This design was run with a modified .lib file in place of the original IHP SG13G2 PDK's. Gate delays, capacitances and power were changed (see the excerpt below), so these are not the results of the original IHP SG13G2. The PDK's .lef, .gds and wire RC files are unchanged.

[config.mk]
export PLATFORM = ihp-sg13g2
export DESIGN_NAME = mode_counter_n
export DESIGN_NICKNAME = d
export VERILOG_FILES = /design/src/rtl/counter_pkg.sv /design/src/rtl/counter_next.sv /design/src/rtl/mode_counter_n.sv
export SDC_FILE = /design/constraint.sdc
export NUM_CORES = 1
export LEC_CHECK = 0
export ABC_AREA = 1
export BUFFER_PORTS_ARGS = -buffer_cell sg13g2_buf_2
export CAP_MARGIN = 5
export CORE_ASPECT_RATIO = 0.8
export CORE_UTILIZATION = 52
export CTS_CLUSTER_SIZE = 7
export DETAILED_ROUTE_END_ITERATION = 6
export GPL_TIMING_DRIVEN = 0
export LIB_FILES = /design/modified/sg13g2_stdcell_typ_1p20V_25C.lib
export PLACE_DENSITY = 0.79
export SYNTH_ARGS = -nofsm -noshare
export SYNTH_HDL_FRONTEND = slang
export SYNTH_SLANG_ARGS = --single-unit
[constraint.sdc]
create_clock -name Ck -period 1.35 [get_ports Ck]
set_input_delay 0.27 -clock Ck [delete_from_list [all_inputs] [get_ports Ck]]
set_output_delay 0.27 -clock Ck [all_outputs]
set_load 0.01 [all_outputs]
[src/rtl/counter_pkg.sv]
// rtl/counter_pkg.sv - mode encodings shared by the mode counter and its next-state logic
package counter_pkg;

  localparam int MODE_W = 3;

  localparam logic [MODE_W-1:0] MODE_HOLD  = 3'b000;
  localparam logic [MODE_W-1:0] MODE_UP    = 3'b001;
  localparam logic [MODE_W-1:0] MODE_DOWN  = 3'b010;
  localparam logic [MODE_W-1:0] MODE_LOAD  = 3'b011;
  localparam logic [MODE_W-1:0] MODE_UPSAT = 3'b100;
  localparam logic [MODE_W-1:0] MODE_DNSAT = 3'b101;
  localparam logic [MODE_W-1:0] MODE_CLEAR = 3'b110;

endpackage

[src/rtl/counter_next.sv]
// rtl/counter_next.sv - combinational next count, wrap and saturate decode for mode_counter_n
module counter_next
  import counter_pkg::*;
#(
  parameter int WIDTH = 8
) (
  input  logic [WIDTH-1:0]  out_i,
  input  logic [MODE_W-1:0] mode_i,
  input  logic [WIDTH-1:0]  din_i,
  input  logic [WIDTH-1:0]  limit_i,
  output logic [WIDTH-1:0]  next_o,
  output logic              wrap_o,
  output logic              sat_o
);

  logic [WIDTH-1:0] inc;
  logic [WIDTH-1:0] dec;
  logic             below;
  logic             above;
  logic             at_zero;

  assign inc     = out_i + WIDTH'(1);
  assign dec     = out_i - WIDTH'(1);
  assign below   = (out_i < limit_i);
  assign above   = (out_i > limit_i);
  assign at_zero = (out_i == '0);

  always_comb begin
    next_o = out_i;
    wrap_o = 1'b0;
    sat_o  = 1'b0;
    case (mode_i)
      MODE_UP: begin
        if (below) begin
          next_o = inc;
        end else begin
          next_o = '0;
          wrap_o = 1'b1;
        end
      end
      MODE_DOWN: begin
        // An out-of-range count (Limit lowered) snaps to Limit without a wrap.
        if (at_zero) begin
          next_o = limit_i;
          wrap_o = 1'b1;
        end else if (above) begin
          next_o = limit_i;
        end else begin
          next_o = dec;
        end
      end
      MODE_LOAD: begin
        next_o = (din_i > limit_i) ? limit_i : din_i;
      end
      MODE_UPSAT: begin
        if (below) begin
          next_o = inc;
        end else begin
          next_o = limit_i;
          sat_o  = 1'b1;
        end
      end
      MODE_DNSAT: begin
        if (above) begin
          next_o = limit_i;
        end else if (at_zero) begin
          next_o = '0;
          sat_o  = 1'b1;
        end else begin
          next_o = dec;
        end
      end
      MODE_CLEAR: begin
        next_o = '0;
      end
      default: begin
        next_o = out_i;
      end
    endcase
  end

endmodule

[src/rtl/mode_counter_n.sv]
// rtl/mode_counter_n.sv - mode-controlled up/down counter with runtime limit, wrap, saturate and sticky overflow
module mode_counter_n
  import counter_pkg::*;
#(
  parameter int WIDTH = 8
) (
  input  logic              Ck,
  input  logic              Reset,
  input  logic              En,
  input  logic [MODE_W-1:0] Mode,
  input  logic [WIDTH-1:0]  Din,
  input  logic [WIDTH-1:0]  Limit,
  output logic [WIDTH-1:0]  Out,
  output logic              Tc,
  output logic              Wrap,
  output logic              Sat,
  output logic              Ovf
);

  logic [WIDTH-1:0] out_q, out_d;
  logic             wrap_q, wrap_d;
  logic             sat_q, sat_d;
  logic             ovf_q, ovf_d;
  logic [WIDTH-1:0] step_out;
  logic             step_wrap;
  logic             step_sat;

  counter_next #(
    .WIDTH(WIDTH)
  ) u_next (
    .out_i  (out_q),
    .mode_i (Mode),
    .din_i  (Din),
    .limit_i(Limit),
    .next_o (step_out),
    .wrap_o (step_wrap),
    .sat_o  (step_sat)
  );

  // Disabled edges hold count, Sat and Ovf; Wrap is a pulse so it drops.
  always_comb begin
    out_d  = out_q;
    wrap_d = 1'b0;
    sat_d  = sat_q;
    ovf_d  = ovf_q;
    if (En) begin
      out_d  = step_out;
      wrap_d = step_wrap;
      sat_d  = step_sat;
      ovf_d  = (Mode == MODE_CLEAR) ? 1'b0 : (ovf_q | step_wrap);
    end
  end

  always_ff @(posedge Ck) begin
    if (!Reset) begin
      out_q  <= '0;
      wrap_q <= 1'b0;
      sat_q  <= 1'b0;
      ovf_q  <= 1'b0;
    end else begin
      out_q  <= out_d;
      wrap_q <= wrap_d;
      sat_q  <= sat_d;
      ovf_q  <= ovf_d;
    end
  end

  always_comb begin
    Tc = 1'b0;
    if ((Mode == MODE_UP) || (Mode == MODE_UPSAT)) begin
      Tc = (out_q == Limit);
    end else if ((Mode == MODE_DOWN) || (Mode == MODE_DNSAT)) begin
      Tc = (out_q == '0);
    end
  end

  assign Out  = out_q;
  assign Wrap = wrap_q;
  assign Sat  = sat_q;
  assign Ovf  = ovf_q;

endmodule

[ihp-sg13g2_excerpts/config.mk]
# From ihp-sg13g2/config.mk (excerpt)
# The design's config.mk overrides what is set with ?=.
export DONT_USE_CELLS += \
sg13g2_lgcp_1 \
sg13g2_sighold \
sg13g2_slgcp_1 \
sg13g2_dfrbp_2
export CORE_MARGIN ?= 17.5
export PLACE_DENSITY ?= 0.65
export MIN_ROUTING_LAYER    ?= Metal2
export MAX_ROUTING_LAYER    ?= Metal5
[ihp-sg13g2_excerpts/tech.lef]
# From ihp-sg13g2/lef/sg13g2_tech.lef (excerpt)
LAYER Metal2
  TYPE ROUTING ;
  DIRECTION VERTICAL ;
  PITCH 0.48 ;
  WIDTH 0.20 ;
END Metal2
LAYER Metal3
  TYPE ROUTING ;
  DIRECTION HORIZONTAL ;
  PITCH 0.42 ;
  WIDTH 0.20 ;
END Metal3
LAYER Metal4
  TYPE ROUTING ;
  DIRECTION VERTICAL ;
  PITCH 0.48 ;
  WIDTH 0.20 ;
END Metal4
LAYER Metal5
  TYPE ROUTING ;
  DIRECTION HORIZONTAL ;
  PITCH 0.42 ;
  WIDTH 0.20 ;
END Metal5
# From ihp-sg13g2/lef/sg13g2_stdcell.lef (excerpt)
SITE CoreSite
  CLASS CORE ;
  SIZE 0.48 BY 3.78 ;
END CoreSite
[ihp-sg13g2_excerpts/setRC.tcl]
# From ihp-sg13g2/setRC.tcl (excerpt)
# Resistance in kohm and capacitance in pF, per um of wire. Final timing uses extracted values instead.
set_layer_rc -layer Metal2 -resistance 2.53519E-03 -capacitance 1.69121E-04
set_layer_rc -layer Metal3 -resistance 1.54329E-03 -capacitance 1.82832E-04
set_layer_rc -layer Metal4 -resistance 6.31424E-04 -capacitance 1.66454E-04
set_layer_rc -layer Metal5 -resistance 6.84051E-04 -capacitance 8.57431E-05
set_wire_rc -signal -resistance 2.07259E-03 -capacitance 1.73072E-04
set_wire_rc -clock -resistance 2.48603E-03 -capacitance 1.44812E-04
[ihp-sg13g2_excerpts/modified/cells.lib]
/* modified .lib (not the original values) */
/* Excerpt of the modified library that the flow read. Cells: for some kinds of gate, the type with
   the most instances after synthesis of run 1. Some cells of the worst setup path after layout of
   run 1 are included. Some of that path's arcs have their delay table, with only the index points
   near the path's slews and loads. The other tables are samples, cut to their first index points.
   Everything else is left out. */
/* /design/modified/sg13g2_stdcell_typ_1p20V_25C.lib (modified) */
library (sg13g2_stdcell_typ_1p20V_25C) {
  delay_model : table_lookup;
  capacitive_load_unit (1,pf);
  leakage_power_unit : "1pW";
  time_unit : "1ns";
  voltage_unit : "1V";
  input_threshold_pct_fall : 50;
  input_threshold_pct_rise : 50;
  nom_voltage : 1.2;
  output_threshold_pct_fall : 50;
  output_threshold_pct_rise : 50;
  slew_lower_threshold_pct_fall : 20;
  slew_lower_threshold_pct_rise : 20;
  slew_upper_threshold_pct_fall : 80;
  slew_upper_threshold_pct_rise : 80;
  power_lut_template (POWER_7x7ds1) {
    variable_1 : input_transition_time;
    variable_2 : total_output_net_capacitance;
  }
  lu_table_template (TIMING_DELAY_7x7ds1) {
    variable_1 : input_net_transition;
    variable_2 : total_output_net_capacitance;
  }
  power_lut_template (passive_POWER_7x1ds1) {
    variable_1 : input_transition_time;
  }
  cell (sg13g2_a21oi_1) {
    area : 9.072;
    cell_leakage_power : 97.3055;
    pin (Y) {
      direction : "output";
      function : "!((A1*A2)+B1)";
      internal_power () {
        related_pin : "B1";
        rise_power (POWER_7x7ds1) {
          index_1 ("0.0186, 0.0966");
          index_2 ("0.001, 0.0234");
          values ( \
            "0.00284417, 0.00341164", \
            "0.00276878, 0.00309601" \
          );
        }
      }
    }
    pin (A1) {
      direction : "input";
      capacitance : 0.00256183;
    }
    pin (A2) {
      direction : "input";
      capacitance : 0.00259207;
    }
    pin (B1) {
      direction : "input";
      capacitance : 0.00244655;
    }
  }
  cell (sg13g2_a21oi_2) {
    area : 14.5152;
    pin (Y) {
      direction : "output";
      function : "!((A1*A2)+B1)";
      timing () {
        related_pin : "A2";
        timing_sense : negative_unate;
        timing_type : combinational;
        cell_rise (TIMING_DELAY_7x7ds1) {
          index_1 ("0.0186, 0.0966");
          index_2 ("0.001, 0.0468");
          values ( \
            "0.0372266, 0.135578", \
            "0.0573405, 0.159765" \
          );
        }
      }
    }
    pin (A1) {
      direction : "input";
      capacitance : 0.00494108;
    }
    pin (A2) {
      direction : "input";
      capacitance : 0.00516824;
    }
    pin (B1) {
      direction : "input";
      capacitance : 0.00479409;
    }
  }
  cell (sg13g2_and2_1) {
    area : 9.072;
    cell_leakage_power : 103.208;
    pin (X) {
      direction : "output";
      function : "(A*B)";
      timing () {
        related_pin : "A";
        timing_sense : positive_unate;
        timing_type : combinational;
        cell_rise (TIMING_DELAY_7x7ds1) {
          index_1 ("0.0186, 0.0966, 0.174");
          index_2 ("0.001, 0.0234, 0.039");
          values ( \
            "0.0590048, 0.120223, 0.159119", \
            "0.0876536, 0.149738, 0.188566", \
            "0.106454, 0.169274, 0.208303" \
          );
        }
      }
    }
    pin (A) {
      direction : "input";
      capacitance : 0.00274596;
    }
    pin (B) {
      direction : "input";
      capacitance : 0.00273901;
    }
  }
  cell (sg13g2_buf_1) {
    area : 7.2576;
    cell_leakage_power : 97.079;
    pin (X) {
      direction : "output";
      function : "A";
      timing () {
        related_pin : "A";
        timing_sense : positive_unate;
        timing_type : combinational;
        cell_rise (TIMING_DELAY_7x7ds1) {
          index_1 ("0.0186, 0.0966, 0.174");
          index_2 ("0.001, 0.0234");
          values ( \
            "0.0427428, 0.0991709", \
            "0.0713579, 0.128336", \
            "0.0892577, 0.14687" \
          );
        }
      }
    }
    pin (A) {
      direction : "input";
      capacitance : 0.00244446;
    }
  }
  cell (sg13g2_dfrbpq_1) {
    area : 48.9888;
    cell_leakage_power : 469.675;
    pin (Q) {
      direction : "output";
      function : "IQ";
    }
    pin (CLK) {
      direction : "input";
      capacitance : 0.00271429;
      internal_power () {
        rise_power (passive_POWER_7x1ds1) {
          index_1 ("0.0186, 0.0966");
          values ( \
            "0.00972118, 0.00938124" \
          );
        }
      }
    }
    pin (D) {
      direction : "input";
      capacitance : 0.00139123;
    }
    pin (RESET_B) {
      direction : "input";
      capacitance : 0.00498493;
    }
    ff (IQ,IQN) {
      clear : "RESET_B'";
      clocked_on : "CLK";
      next_state : "D";
    }
  }
  cell (sg13g2_dfrbpq_2) {
    area : 50.8032;
    pin (Q) {
      direction : "output";
      function : "IQ";
      timing () {
        related_pin : "CLK";
        timing_sense : non_unate;
        timing_type : rising_edge;
        cell_fall (TIMING_DELAY_7x7ds1) {
          index_1 ("0.0186, 0.0966");
          index_2 ("0.001, 0.0468");
          values ( \
            "0.195151, 0.268128", \
            "0.239116, 0.312009" \
          );
        }
      }
    }
    pin (CLK) {
      direction : "input";
      capacitance : 0.00272348;
    }
    pin (D) {
      direction : "input";
      capacitance : 0.00139481;
    }
    pin (RESET_B) {
      direction : "input";
      capacitance : 0.00502811;
    }
    ff (IQ,IQN) {
      clear : "RESET_B'";
      clocked_on : "CLK";
      next_state : "D";
    }
  }
  cell (sg13g2_inv_1) {
    area : 5.4432;
    cell_leakage_power : 78.754;
    pin (Y) {
      direction : "output";
      function : "!(A)";
      timing () {
        related_pin : "A";
        timing_sense : negative_unate;
        timing_type : combinational;
        cell_fall (TIMING_DELAY_7x7ds1) {
          index_1 ("0.0186, 0.0966");
          index_2 ("0.001, 0.0234");
          values ( \
            "0.0171001, 0.0620475", \
            "0.0341284, 0.101351" \
          );
        }
      }
      internal_power () {
        related_pin : "A";
        rise_power (POWER_7x7ds1) {
          index_1 ("0.0186, 0.0966, 0.174");
          index_2 ("0.001, 0.0234, 0.039");
          values ( \
            "0.00135135, 0.00173775, 0.00173244", \
            "0.00135095, 0.00152266, 0.00159088", \
            "0.00151425, 0.00147308, 0.0015143" \
          );
        }
      }
    }
    pin (A) {
      direction : "input";
      capacitance : 0.0026954;
    }
  }
  cell (sg13g2_nand2_1) {
    area : 7.2576;
    cell_leakage_power : 74.746;
    pin (Y) {
      direction : "output";
      function : "!(A*B)";
    }
    pin (A) {
      direction : "input";
      capacitance : 0.00242418;
    }
    pin (B) {
      direction : "input";
      capacitance : 0.00250162;
    }
  }
  cell (sg13g2_nand2_2) {
    area : 10.8864;
    pin (Y) {
      direction : "output";
      function : "!(A*B)";
      timing () {
        related_pin : "B";
        timing_sense : negative_unate;
        timing_type : combinational;
        cell_fall (TIMING_DELAY_7x7ds1) {
          index_1 ("0.0186, 0.0966");
          index_2 ("0.001, 0.0468");
          values ( \
            "0.0422601, 0.167813", \
            "0.0722679, 0.214393" \
          );
        }
      }
    }
    pin (A) {
      direction : "input";
      capacitance : 0.00469696;
    }
    pin (B) {
      direction : "input";
      capacitance : 0.00479903;
    }
  }
  cell (sg13g2_nand4_1) {
    area : 10.8864;
    pin (Y) {
      direction : "output";
      function : "!(A*B*C*D)";
      timing () {
        related_pin : "A";
        timing_sense : negative_unate;
        timing_type : combinational;
        cell_fall (TIMING_DELAY_7x7ds1) {
          index_1 ("0.0186, 0.0966, 0.174, 0.3294");
          index_2 ("0.001, 0.0234, 0.039");
          values ( \
            "0.0719992, 0.297625, 0.451981", \
            "0.104938, 0.339571, 0.494506", \
            "0.128146, 0.381459, 0.537369", \
            "0.161362, 0.457158, 0.620825" \
          );
        }
      }
    }
    pin (A) {
      direction : "input";
      capacitance : 0.00241167;
    }
    pin (B) {
      direction : "input";
      capacitance : 0.00252869;
    }
    pin (C) {
      direction : "input";
      capacitance : 0.00254442;
    }
    pin (D) {
      direction : "input";
      capacitance : 0.00251945;
    }
  }
  cell (sg13g2_nor2_1) {
    area : 7.2576;
    cell_leakage_power : 106.971;
    pin (Y) {
      direction : "output";
      function : "!(A+B)";
    }
    pin (A) {
      direction : "input";
      capacitance : 0.00297987;
    }
    pin (B) {
      direction : "input";
      capacitance : 0.00286068;
    }
  }
  cell (sg13g2_nor2_2) {
    area : 10.8864;
    pin (Y) {
      direction : "output";
      function : "!(A+B)";
      timing () {
        related_pin : "A";
        timing_sense : negative_unate;
        timing_type : combinational;
        cell_rise (TIMING_DELAY_7x7ds1) {
          index_1 ("0.0186, 0.0966, 0.174");
          index_2 ("0.001, 0.0234");
          values ( \
            "0.0504251, 0.13594", \
            "0.080292, 0.175229", \
            "0.0954757, 0.205734" \
          );
        }
      }
    }
    pin (A) {
      direction : "input";
      capacitance : 0.00568725;
    }
    pin (B) {
      direction : "input";
      capacitance : 0.00549223;
    }
  }
  cell (sg13g2_o21ai_1) {
    area : 9.072;
    cell_leakage_power : 132.972;
    pin (Y) {
      direction : "output";
      function : "!((A1+A2)*B1)";
      timing () {
        related_pin : "A1";
        timing_sense : negative_unate;
        timing_type : combinational;
        cell_rise (TIMING_DELAY_7x7ds1) {
          index_1 ("0.0186, 0.0966, 0.174");
          index_2 ("0.001, 0.0234, 0.039");
          values ( \
            "0.0735256, 0.24599, 0.364082", \
            "0.104883, 0.281635, 0.400039", \
            "0.125272, 0.312142, 0.430979" \
          );
        }
      }
    }
    pin (A1) {
      direction : "input";
      capacitance : 0.00273096;
    }
    pin (A2) {
      direction : "input";
      capacitance : 0.00270589;
    }
    pin (B1) {
      direction : "input";
      capacitance : 0.0025998;
    }
  }
  cell (sg13g2_tiehi) {
    area : 7.2576;
    cell_leakage_power : 42.3883;
    pin (L_HI) {
      direction : "output";
      function : "1";
    }
  }
  cell (sg13g2_xnor2_1) {
    area : 14.5152;
    cell_leakage_power : 167.5;
    pin (Y) {
      direction : "output";
      function : "!(A^B)";
      timing () {
        related_pin : "A";
        timing_sense : non_unate;
        timing_type : combinational;
        cell_rise (TIMING_DELAY_7x7ds1) {
          index_1 ("0.0186, 0.0966, 0.174");
          index_2 ("0.001, 0.0234, 0.039");
          values ( \
            "0.0571159, 0.195736, 0.290164", \
            "0.0860347, 0.229512, 0.324323", \
            "0.104, 0.258685, 0.354315" \
          );
        }
      }
    }
    pin (A) {
      direction : "input";
      capacitance : 0.00483474;
    }
    pin (B) {
      direction : "input";
      capacitance : 0.00437595;
    }
  }
}
# results with the modified .lib
-- Word-level counts from Yosys, hierarchy flattened
Cells that the tools add are included.
- output and inout port bits: 12
- bits in registers: 11
- bits of input ports: 22
- mux-type cells: 16
- bitwise logic cells: 1
- equal/unequal tests: 7
- add/sub/neg operators: 2
- reduce and logical (&&, ||, !) cells: 6
- $lt $le $gt $ge: 3
- operators with widths (cell ; number):
    $mux W8 ; 7
    $pmux W8 S6 ; 1
    $gt A8 B8 Y1 ; 2
    $eq A3 B3 Y1 const B ; 3
    $add A8 B1 Y8 const B ; 1
    $eq A8 B8 Y1 ; 1
    $logic_not A8 Y1 ; 1
    $lt A8 B8 Y1 ; 1
    $sub A8 B1 Y8 const B ; 1
    $eq A3 B2 Y1 const B ; 2
    $mux W1 ; 6
    $reduce_bool A6 Y1 ; 1
    $pmux W1 S2 ; 2
    $reduce_and A2 Y1 ; 2
    $eq A3 B1 Y1 const B ; 1
    $logic_or A1 B1 Y1 ; 2
    $or A1 B1 Y1 ; 1

-- Longest topological paths before layout
Gate-level depths: netlist of run 1.
- depth in word-level cells: 5
- mapped depth: 13

-- Modules after synthesis
From an unflattened synthesis of run 1, not the netlist that was laid out.
- cell total of the unflattened synthesis: 311
- area, all modules: 3000.5 um^2
- modules (own cells, without submodules) (module ; area each (um^2) ; cells an instance ; instances):
    counter_next ; 1866.5 ; 233 ; 1
    mode_counter_n ; 1134.0 ; 78 ; 1

-- Worst setup path before layout of run 1
No wires, ideal clock.
- path type: flip-flop to output port
- start: register out_q[0], in the netlist Out[0]
- end: output Tc
- data arrival time: 1.138 ns
- stages on the path, launching flop included: 8
- path slack: -0.058 ns
- data required time: 1.080 ns
- cells stage by stage: dfrbpq_1 -> nor2_2 -> nand2_2 -> nor2_2 -> nand4_1 -> nor2_2 -> inv_2 -> o21ai_1
- word-level cells in the longest chain between the ends: 3
- elaborated cells on any way between the ends: 4
- classes of those cells: eq/ne: 1; mux: 2; reduce/logical: 1
- RTL lines (element ; RTL line ; RTL):
    start, declared ; mode_counter_n.sv:20 ; logic [WIDTH-1:0] out_q, out_d;
    start signal, assigned ; mode_counter_n.sv:61 ; out_q <= out_d;
    $logic_not A8 Y1 ; mode_counter_n.sv:73 ; Tc = (out_q == '0);
    $mux W1 ; mode_counter_n.sv:72 ; end else if ((Mode == MODE_DOWN) || (Mode == MODE_DNSAT)) begin
    $mux W1 (*) ; mode_counter_n.sv:70 ; if ((Mode == MODE_UP) || (Mode == MODE_UPSAT)) begin
    end, declared ; mode_counter_n.sv:14 ; output logic Tc,
Mark *: on every way between the ends. The rest lies on a longest branch, timed or not.

-- Worst setup path after layout of run 1
- start: register out_q[0], in the netlist Out[0]
- end: register out_q[1], in the netlist Out[1]
- word-level cells in the longest chain between the ends: 4
- elaborated cells on any way between the ends: 12
- classes of those cells: add/sub: 2; order compare: 2; mux: 7; reduce/logical: 1
- RTL lines (element ; RTL line ; RTL):
    $sub A8 B1 Y8 (tied with other cells) ; counter_next.sv:23 ; assign dec = out_i - WIDTH'(1);
    $mux W8 (on tied branches) ; counter_next.sv:66, counter_next.sv:46 ;
    $mux W8 (on tied branches) ; counter_next.sv:64, counter_next.sv:43 ;
    $pmux W8 S6 (*) ; counter_next.sv:32 ; case (mode_i)
Marks and branches as above.
A chain may end at the register's enable or synchronous reset.

-- The excerpt's cells in the synthesized netlist of run 1
- cells by type (cell type ; number ; total area (um^2)):
    inv_1 ; 63 ; 342.9
    a21oi_1 ; 58 ; 526.2
    nand2_1 ; 21 ; 152.4
    nor2_1 ; 18 ; 130.6
    a21oi_2 ; 12 ; 174.2
    dfrbpq_1 ; 11 ; 538.9
    xnor2_1 ; 11 ; 159.7
    o21ai_1 ; 8 ; 72.6
    and2_1 ; 7 ; 63.5
    nor2_2 ; 4 ; 43.5
    nand2_2 ; 3 ; 32.7
    buf_1 ; 2 ; 14.5
    nand4_1 ; 1 ; 10.9
    tiehi ; 1 ; 7.3
    other types (10) ; 27 ; 284.5
    all cells ; 247 ; 2554.3

-- Cell delays on the worst setup path of the routed design of run 1
With extracted wires. A load is pins plus wire; the timer also models wire resistance, so a delay can differ from the table's value at that load.
- path type: flip-flop to flip-flop
- launch clock arrival: 0.1522 ns
- arcs (cell type ; timing arc ; transitions ; input wire delay (ns) ; slew at the input (ns) ; load capacitance (pF) ; cell delay (ns)):
    dfrbpq_2 ; CLK -> Q ; rise -> fall ; 0.0000 ; 0.0470 ; 0.0121 ; 0.2288
    nor2_2 ; A -> Y ; fall -> rise ; 0.0001 ; 0.0373 ; 0.0072 ; 0.0817
    buf_2 ; A -> X ; rise -> rise ; 0.0001 ; 0.0618 ; 0.0109 ; 0.0792
    nand2_2 ; B -> Y ; rise -> fall ; 0.0002 ; 0.0298 ; 0.0143 ; 0.0836
    nor2_2 ; B -> Y ; fall -> rise ; 0.0003 ; 0.0744 ; 0.0145 ; 0.1186
    nand4_1 ; A -> Y ; rise -> fall ; 0.0003 ; 0.1126 ; 0.0070 ; 0.1732
    buf_2 ; A -> X ; fall -> fall ; 0.0001 ; 0.1511 ; 0.0111 ; 0.1103
    nor2_2 ; B -> Y ; fall -> rise ; 0.0002 ; 0.0292 ; 0.0218 ; 0.1266
    buf_1 ; A -> X ; rise -> rise ; 0.0002 ; 0.1389 ; 0.0030 ; 0.0864
    buf_1 ; A -> X ; rise -> rise ; 0.0000 ; 0.0235 ; 0.0030 ; 0.0496
    buf_1 ; A -> X ; rise -> rise ; 0.0000 ; 0.0192 ; 0.0030 ; 0.0480
    buf_1 ; A -> X ; rise -> rise ; 0.0000 ; 0.0192 ; 0.0076 ; 0.0596
    a21oi_2 ; A1 -> Y ; rise -> fall ; 0.0001 ; 0.0342 ; 0.0193 ; 0.0596
    buf_4 ; A -> X ; fall -> fall ; 0.0002 ; 0.0719 ; 0.0158 ; 0.0845
    a21oi_1 ; A1 -> Y ; fall -> rise ; 0.0003 ; 0.0242 ; 0.0093 ; 0.0714
    inv_1 ; A -> Y ; rise -> fall ; 0.0001 ; 0.0796 ; 0.0071 ; 0.0473
    a21oi_2 ; A2 -> Y ; fall -> rise ; 0.0001 ; 0.0328 ; 0.0049 ; 0.0493
- data arrival time: 1.7122 ns
- data required time: 1.3631 ns
- path slack: -0.3491 ns

# results with the modified .lib
==> out/results.tsv, run 1 <==
stage	metric	value	unit
outcome	run status	finished with violations	
outcome	violations in the final reports	setup timing	
sta	setup repair after global routing missed its margin	true	
route	Post-route DRC	0	
clock_tree	number of hold buffers added after cts	0	
finish	number of inserted diodes	0	
clock_tree	CTS tree	done	
setup_path	endpoint arrival time on the critical path	1.71	ns
die	Core Box Area	4703	um2
sta	Min Clock Period, post-route	1.699	ns
clock_tree	Worst-path clk slew	0.05	ns
die	starting utilization of the core area	54.32	%
logic_synthesis	Area contributors post-synth	dfrbpq_1 21%, a21oi_1 21%, inv_1 13%	
grt	global-route wire length before repair	10840	um
hold_path	worst hold path depth	3	
grt	number of global-route vias before repair	1842	
sta	Max Freq	0.5885	GHz
sta	Slew @ Worst Pin	0.2573	ns
clock_tree	latest clock arrival within the worst-skew pair	0.15	ns
grt	initial antenna violation count	0	
pwr	areal power density over the cells	310.5	nW/um2
sta	max-fanout violation count	0	
logic_synthesis	Mapped Avg Cell Area	10.34	um2
setup_path	setup slack of the most critical reg-to-reg path	-0.35	ns
die	I/O pin count	34	
place	Placed Instances	293	
die	Die Footprint	11070	um2
setup_path	CP Launch Type	register	
place	final weighted congestion in routability-driven placement	0.5123	
setup_path	required time of the critical path	1.36	ns
route	post-detailed-route wirelength per cell	19.99	um
route	routed wire length	6835	um
logic_synthesis	cell accounting for the most synthesized area	dfrbpq_1	
setup_path	peak fanout along the critical path	4	
sta	fin. max-slew vios	0	
die	Chip Width	113.4	um
grt	total gr overflow	0	
logic_synthesis	sequential area share after synthesis	21.10	%
route	count of antenna-violating nets left after detailed routing	0	
clock_tree	deepest clock path buffer count	2	
sta	setup slack of the critical path after layout	-0.3491	ns
route	DRC marker count from the first detailed-route iteration	151	
hold_path	source of the worst hold timing path	En	
sta	Max-slew headroom	89.74	%
place	post-detail-place hpwl	4672	um
sta	final cycle utilization of the critical path	125.9	%
logic_synthesis	cell area after synthesis	2555	um2
logic_synthesis	yosys synthesis warning count	1	
pwr	leakage power	80.73	nW
logic_synthesis	area share of the largest cell type after synthesis	21.10	%
grt	pin count of the biggest net entering global routing	9	
finish	share of post-route cells with drive strength above 1	26.02	%
route	first-pass iteration count of the detailed router	4	
setup_path	Setup Crit Path Kind	register to register	
finish	nets@finish	365	
place	number of buffers inserted by port buffering	33	
die	tapcells inserted	0	
sta	final setup skew	0.005580	ns
sta	Final Hold Fails	0	
clock_tree	CTS H-tree depth	1	
finish	Post-Layout Cell Count	342	
hold_path	Hold Path End	Ovf	
grt	GR Util All Layers	8.444	%
clock_tree	number of buffers added by the clock tree synthesis step	3	
route	post-detailed-route via-to-cell ratio	5.711	
logic_synthesis	post-synthesis cell type count	24	
sta	final-layout worst hold slack	0.3131	ns
job	max capacitance violation total	0	
finish	P&R area growth vs syn	34.73	%
clock_tree	Clk Tree Root Cell	buf_4	
clock_tree	TritonCTS Sinks	11	
setup_path	startpoint of the worst-slack reg-to-reg timing path	Out[0]	
hold_path	min-delay worst type	input port to register	
pwr	Peak supply drop	4.527	mV
logic_synthesis	instance count of the mapped netlist	247	
setup_path	endpoint class of the critical path	register	
place	post-placement worst setup slack	-0.3321	ns
route	routed via count	1953	
sta	number of setup violations in the final report	12	
finish	Core Util, Final	73.19	%
die	row cnt	16	
setup_path	Reg2Reg Capture Point	Out[1]	
logic_synthesis	register bit count reported by yosys	11	
die	Die H	97.69	um
setup_path	reg2reg path depth	16	
through the flow:
stage / instance area [um2] / power [mW] / setup TNS (ns)
floorplan: 2631 / 0.6641 / -0.04902
global route: 3442 / 1.140 / -4.098
CTS: 3304 / 1.014 / -0.6426
finish: 3442 / 1.069 / -3.191
detailed placement: 2952 / 0.7671 / -2.603
global placement: 2930 / 0.7559 / -2.055
kinds of logic (layout without fill, tap and decap cells):
| kind of cell | Yosys count | count (layout) | share of synthesized area (%) |
|---|---|---|---|
| AOI/OAI and AO/OA | 89 | 89 | 35.22 |
| xor gates and xnor gates | 12 | 12 | 6.819 |
| buffers and inverters | 68 | 153 | 14.85 |
| DFF | 11 | 11 | 21.10 |
| other | 1 | 11 | 0.2841 |
| and+or+nand+nor | 66 | 66 | 21.74 |
how the worst max path moves through the flow:
stage           start      to  slack [ns]  cells after the start
2_1_floorplan  Out[0]      Tc       -0.05                      7
3_3_place_gp   Out[0]      Tc       -0.29                      8
3_5_place_dp   Out[0]      Tc       -0.33                      8
4_1_cts        Out[0]      Tc       -0.22                      9
5_1_grt        Out[0]  Out[1]       -0.43                     16
6_report       Out[0]  Out[1]       -0.35                     16
synth_stat cells:
library cell and instances:
nor3_1 3, nor3_2 1, a21oi_2 12, a21oi_1 58, nand4_1 1, nand3_1 5
nand2b_1 1, nor2_2 4, nand2_1 21, buf_1 2, nand2_2 3, and3_1 1
nor2_1 18, inv_2 3, inv_1 63, nor4_1 1, xnor2_1 11, o21ai_1 8
dfrbpq_1 11, tiehi 1, a22oi_1 9, and2_1 7, xor2_1 1, a221oi_1 2
per-layer routing:
layer   track usage, %  routed length, um
Metal2           21.45               3442
Metal3           13.29               2922
Metal4               0                454
Metal5               0                 17
flip-flops by register name, indices dropped and copies added, names as in the netlist:
name  count
Wrap      1
Out       8
Ovf       1
Sat       1
power by group:
part | internal [mW] | switching, mW
Sequential | 0.415 | 0.0181
Combinational | 0.206 | 0.254
Clock | 0.0848 | 0.0902
what timing repair did:
action	CTS	global route
cloned	0	0
endpoints found under the hold margin	0	0
resized for setup	7	18
endpoints found under the setup margin	12	12
pin swaps	11	8
setup buffers	78	63
area by class of cell:
type	count	area [um2]
plain buffers	2	14.52
repair buffers	81	680.4
multi-input cells	167	1695
tie cells	11	79.83
clock buffers	4	52.62
inverters	66	377.4
fillers	237	1261
flip-flops and latches	11	542.5
cells in the final DEF, fill, tap and decap left out, types with 9 or more instances in the layout:
cell type and count:
buf_1 43, a22oi_1 9, xnor2_1 11, nand2_1 20
dfrbpq_1 9, nor2_1 15, tiehi 11, a21oi_2 20
a21oi_1 50, buf_2 39, inv_2 10, inv_1 56
critical path, cell delays in order (launching register included):
cell and delay, ns:
dfrbpq_2 0.23, nor2_2 0.08, buf_2 0.08, nand2_2 0.08, nor2_2 0.12, nand4_1 0.17
buf_2 0.11, nor2_2 0.13, buf_1 0.09, buf_1 0.05, buf_1 0.05, buf_1 0.06
a21oi_2 0.06, buf_4 0.08, a21oi_1 0.07, inv_1 0.05, a21oi_2 0.05
(Power assumes the default switching activity.)
==> run 2, diff against run 1 <==
clock period = 1.54 ns   (was 1.35 ns; I/O delays follow)
# results with the modified .lib
==> run 2 against run 1 <==
Net effect: the flow still finishes with violations (setup timing); die area stayed put; clock skew is 0.0038 ns higher; utilization is 3.4 points lower; final cell count is 5.3% lower; global-route usage is 0.10 points lower; worst hold slack better by 0.0019 ns; sequential share of layout area is 0.81 points higher; power is 16% lower; via count is 6.2% lower; critical path depth is 7 lower; combinational power is 20% lower; design area is 4.6% lower; critical endpoint is now Tc; largest cell class unchanged.
==> out/results.tsv, run 2 (synthesis gave the netlist of run 1 again) <==
stage	metric	value	unit	change
pwr	leakage power	85.04	nW	+5.3%
setup_path	endpoint arrival time on the critical path	1.32	ns	-0.39 ns
route	routed via count	1832		-6.2%
finish	Fillers	258		+8.9%
die	Chip Width	113.4	um	unchanged
sta	final-layout worst hold slack	0.3150	ns	+0.001856 ns
finish	nets@finish	347		-4.9%
sta	Max-slew headroom	89.95	%	+0.22 points
setup_path	CP delay by family, top	simple AND/OR/NAND/NOR gates		
outcome	violations in the final reports	setup timing		
finish	leading cell type in the layout, fill and taps excluded	inv_1		
sta	setup slack of the critical path after layout	-0.08493	ns	+0.2642 ns
sta	final setup skew	0.009428	ns	+0.003848 ns
die	I/O pin count	34		unchanged
setup_path	Top cell by count, worst path	nor2_2		
pwr	Sequential Power Share	42.4	%	+1.9 points
sta	Max Freq	0.6154	GHz	
die	starting utilization of the core area	54.32	%	unchanged
sta	Min Clock Period, post-route	1.625	ns	
setup_path	cells along the critical path	nor2_2, nand2_2, nor2_2, nand4_1, buf_2, nor2_2, inv_2, o21ai_1, buf_2		
setup_path	highest-delay cell along the critical path	dfrbpq_2		
route	Post-route DRC	0		unchanged
setup_path	reg2reg path depth	13		-3
sta	fin. max-slew vios	0		unchanged
pwr	power share of the clock group	16.8	%	+0.4 points
clock_tree	Clk Tree Root Cell	buf_4		
finish	area of all sequential standard cells	544.3	um2	+0.33%
clock_tree	number of hold buffers added after cts	0		unchanged
setup_path	CP Launch Type	register		
setup_path	required time of the critical path	1.23	ns	-0.13 ns
sta	number of setup violations in the final report	3		-9
hold_path	min-delay worst type	register to register		
finish	area of combinational cells with multiple inputs	1677	um2	-1.1%
route	post-detailed-route wirelength per cell	19.37	um	-3.1%
die	Die Footprint	11070	um2	unchanged
die	Die H	97.69	um	unchanged
sta	Final Hold Fails	0		unchanged
pwr	combinational fraction of design power	40.9	%	-2.2 points
clock_tree	CTS H-tree depth	1		unchanged
grt	initial antenna violation count	0		unchanged
sta	setup repair after global routing missed its margin	true		
finish	P&R area growth vs syn	28.55	%	
pwr	areal power density over the cells	273.5	nW/um2	-12%
grt	number of global-route vias before repair	1817		-1.4%
sta	max-fanout violation count	0		unchanged
outcome	run status	finished with violations		
job	max capacitance violation total	0		unchanged
setup_path	number of logic stages on the critical path including buffering	9		-7
clock_tree	latest clock arrival within the worst-skew pair	0.15	ns	about the same
finish	number of inserted diodes	0		unchanged
die	tapcells inserted	0		unchanged
finish	most frequent cells in the layout	57 x inv_1, 52 x a21oi_1, 38 x buf_2, 27 x buf_1, 21 x nand2_1		
route	post-detailed-route via-to-cell ratio	5.654		-0.98%
pwr	Tot Pwr	898.0	uW	-16%
route	routed wire length	6276	um	-8.2%
grt	global-route wire length before repair	10570	um	-2.5%
clock_tree	Worst-path clk slew	0.04	ns	about the same
clock_tree	TritonCTS Sinks	11		unchanged
clock_tree	deepest clock path buffer count	2		unchanged
pwr	Sw Ratio	33.05	%	-0.89 points
place	number of buffers inserted by port buffering	33		unchanged
grt	total gr overflow	0		unchanged
die	row cnt	16		unchanged
setup_path	Setup Crit Path Kind	register to primary output		
route	DRC marker count from the first detailed-route iteration	159		+5.3%
setup_path	largest stage delay on the critical path	0.23	ns	about the same
setup_path	Setup crit start	Out[1]		
sta	final cycle utilization of the critical path	105.5	%	
grt	pin count of the biggest net entering global routing	9		unchanged
setup_path	combined buffer and inverter count along the critical path	3		-5
route	count of antenna-violating nets left after detailed routing	0		unchanged
finish	share of post-route cells with drive strength above 1	25.62	%	-0.41 points
place	final weighted congestion in routability-driven placement	0.5118		about the same
hold_path	worst hold path depth	2		-1
die	Core Box Area	4703	um2	unchanged
clock_tree	number of buffers added by the clock tree synthesis step	3		unchanged
setup_path	startpoint of the worst-slack reg-to-reg timing path	Out[1]		
hold_path	source of the worst hold timing path	Ovf		
route	first-pass iteration count of the detailed router	4		unchanged
pwr	internal power of the cells	601.2	uW	-15%
clock_tree	CTS tree	done		
finish	max FFs per register	8		unchanged
pwr	reported net switching power	296.8	uW	-18%
sta	Slew @ Worst Pin	0.2519	ns	-0.005427 ns
pwr	Peak supply drop	3.359	mV	-26%
place	post-detail-place hpwl	4630	um	-0.90%
place	post-placement worst setup slack	-0.1921	ns	+0.1400 ns
finish	Core Util, Final	69.83	%	-3.4 points
setup_path	peak fanout along the critical path	4		unchanged
grt	GR Util All Layers	8.340	%	-0.10 points
setup_path	endpoint class of the critical path	primary output		
[run 2: power by group through the flow]
stage / logic, mW / clock network [mW] / registers [mW]
floorplan: 0.196 / 0 / 0.384
detailed placement: 0.287 / 0 / 0.384
global route: 0.414 / 0.167 / 0.383
finish: 0.367 / 0.151 / 0.380
CTS: 0.341 / 0.156 / 0.380
global placement: 0.278 / 0 / 0.383
[run 2: path summary, 6_finish.rpt]
kind	to	slack (ns)
worst min register to register	Ovf	0.31
worst max-delay path	Tc	-0.08
worst min-delay path	Ovf	0.31
worst max register to register	Out[7]	0
[run 2: layout make-up]
class                           instances  area share, %
Timing Repair Buffer                   63          16.46
Tie cell                               11          2.431
Inverter                               66          11.44
Multi-Input combinational cell        167          51.05
Clock buffer                            4          1.602
Buffer                                  2         0.4420
Sequential cell                        11          16.57
[run 2: repair_timing]
| item | 4_1_cts | 5_1_grt |
|---|---|---|
| pin swaps | 7 | 7 |
| setup buffers | 48 | 7 |
| gates resized for setup | 9 | 17 |
| hold endpoints to repair | 0 | 0 |
| setup endpoints to repair | 10 | 11 |
[run 2: stage by stage]
step	area (um2)	instances	setup TNS, ns
6_report	3284	324	-0.09232
5_1_grt	3284	324	-1.202
4_1_cts	3230	325	-0.2902
3_5_place_dp	2948	293	-0.5382
3_3_place_gp	2927	290	-0.2547
2_1_floorplan	2627	257	0
[run 2: worst register-to-register path: stages (launching register included)]
cell	delay, ns
dfrbpq_2	0.23
nor2_2	0.10
nand2_2	0.10
nor2_2	0.12
nand4_1	0.16
buf_2	0.11
nor2_2	0.12
buf_1	0.09
buf_2	0.07
buf_8	0.06
a21oi_2	0.12
nand2_2	0.08
a21oi_2	0.05
a21oi_2	0.04
[run 2: routing by layer]
metal / wire length [um] / global-route usage [%] / up-vias
Metal5: 0 / 0 / -
Metal4: 257 / 0 / 0
Metal3: 2794 / 13.19 / 74
Metal2: 3224 / 21.10 / 811
Metal1: - / - / 947
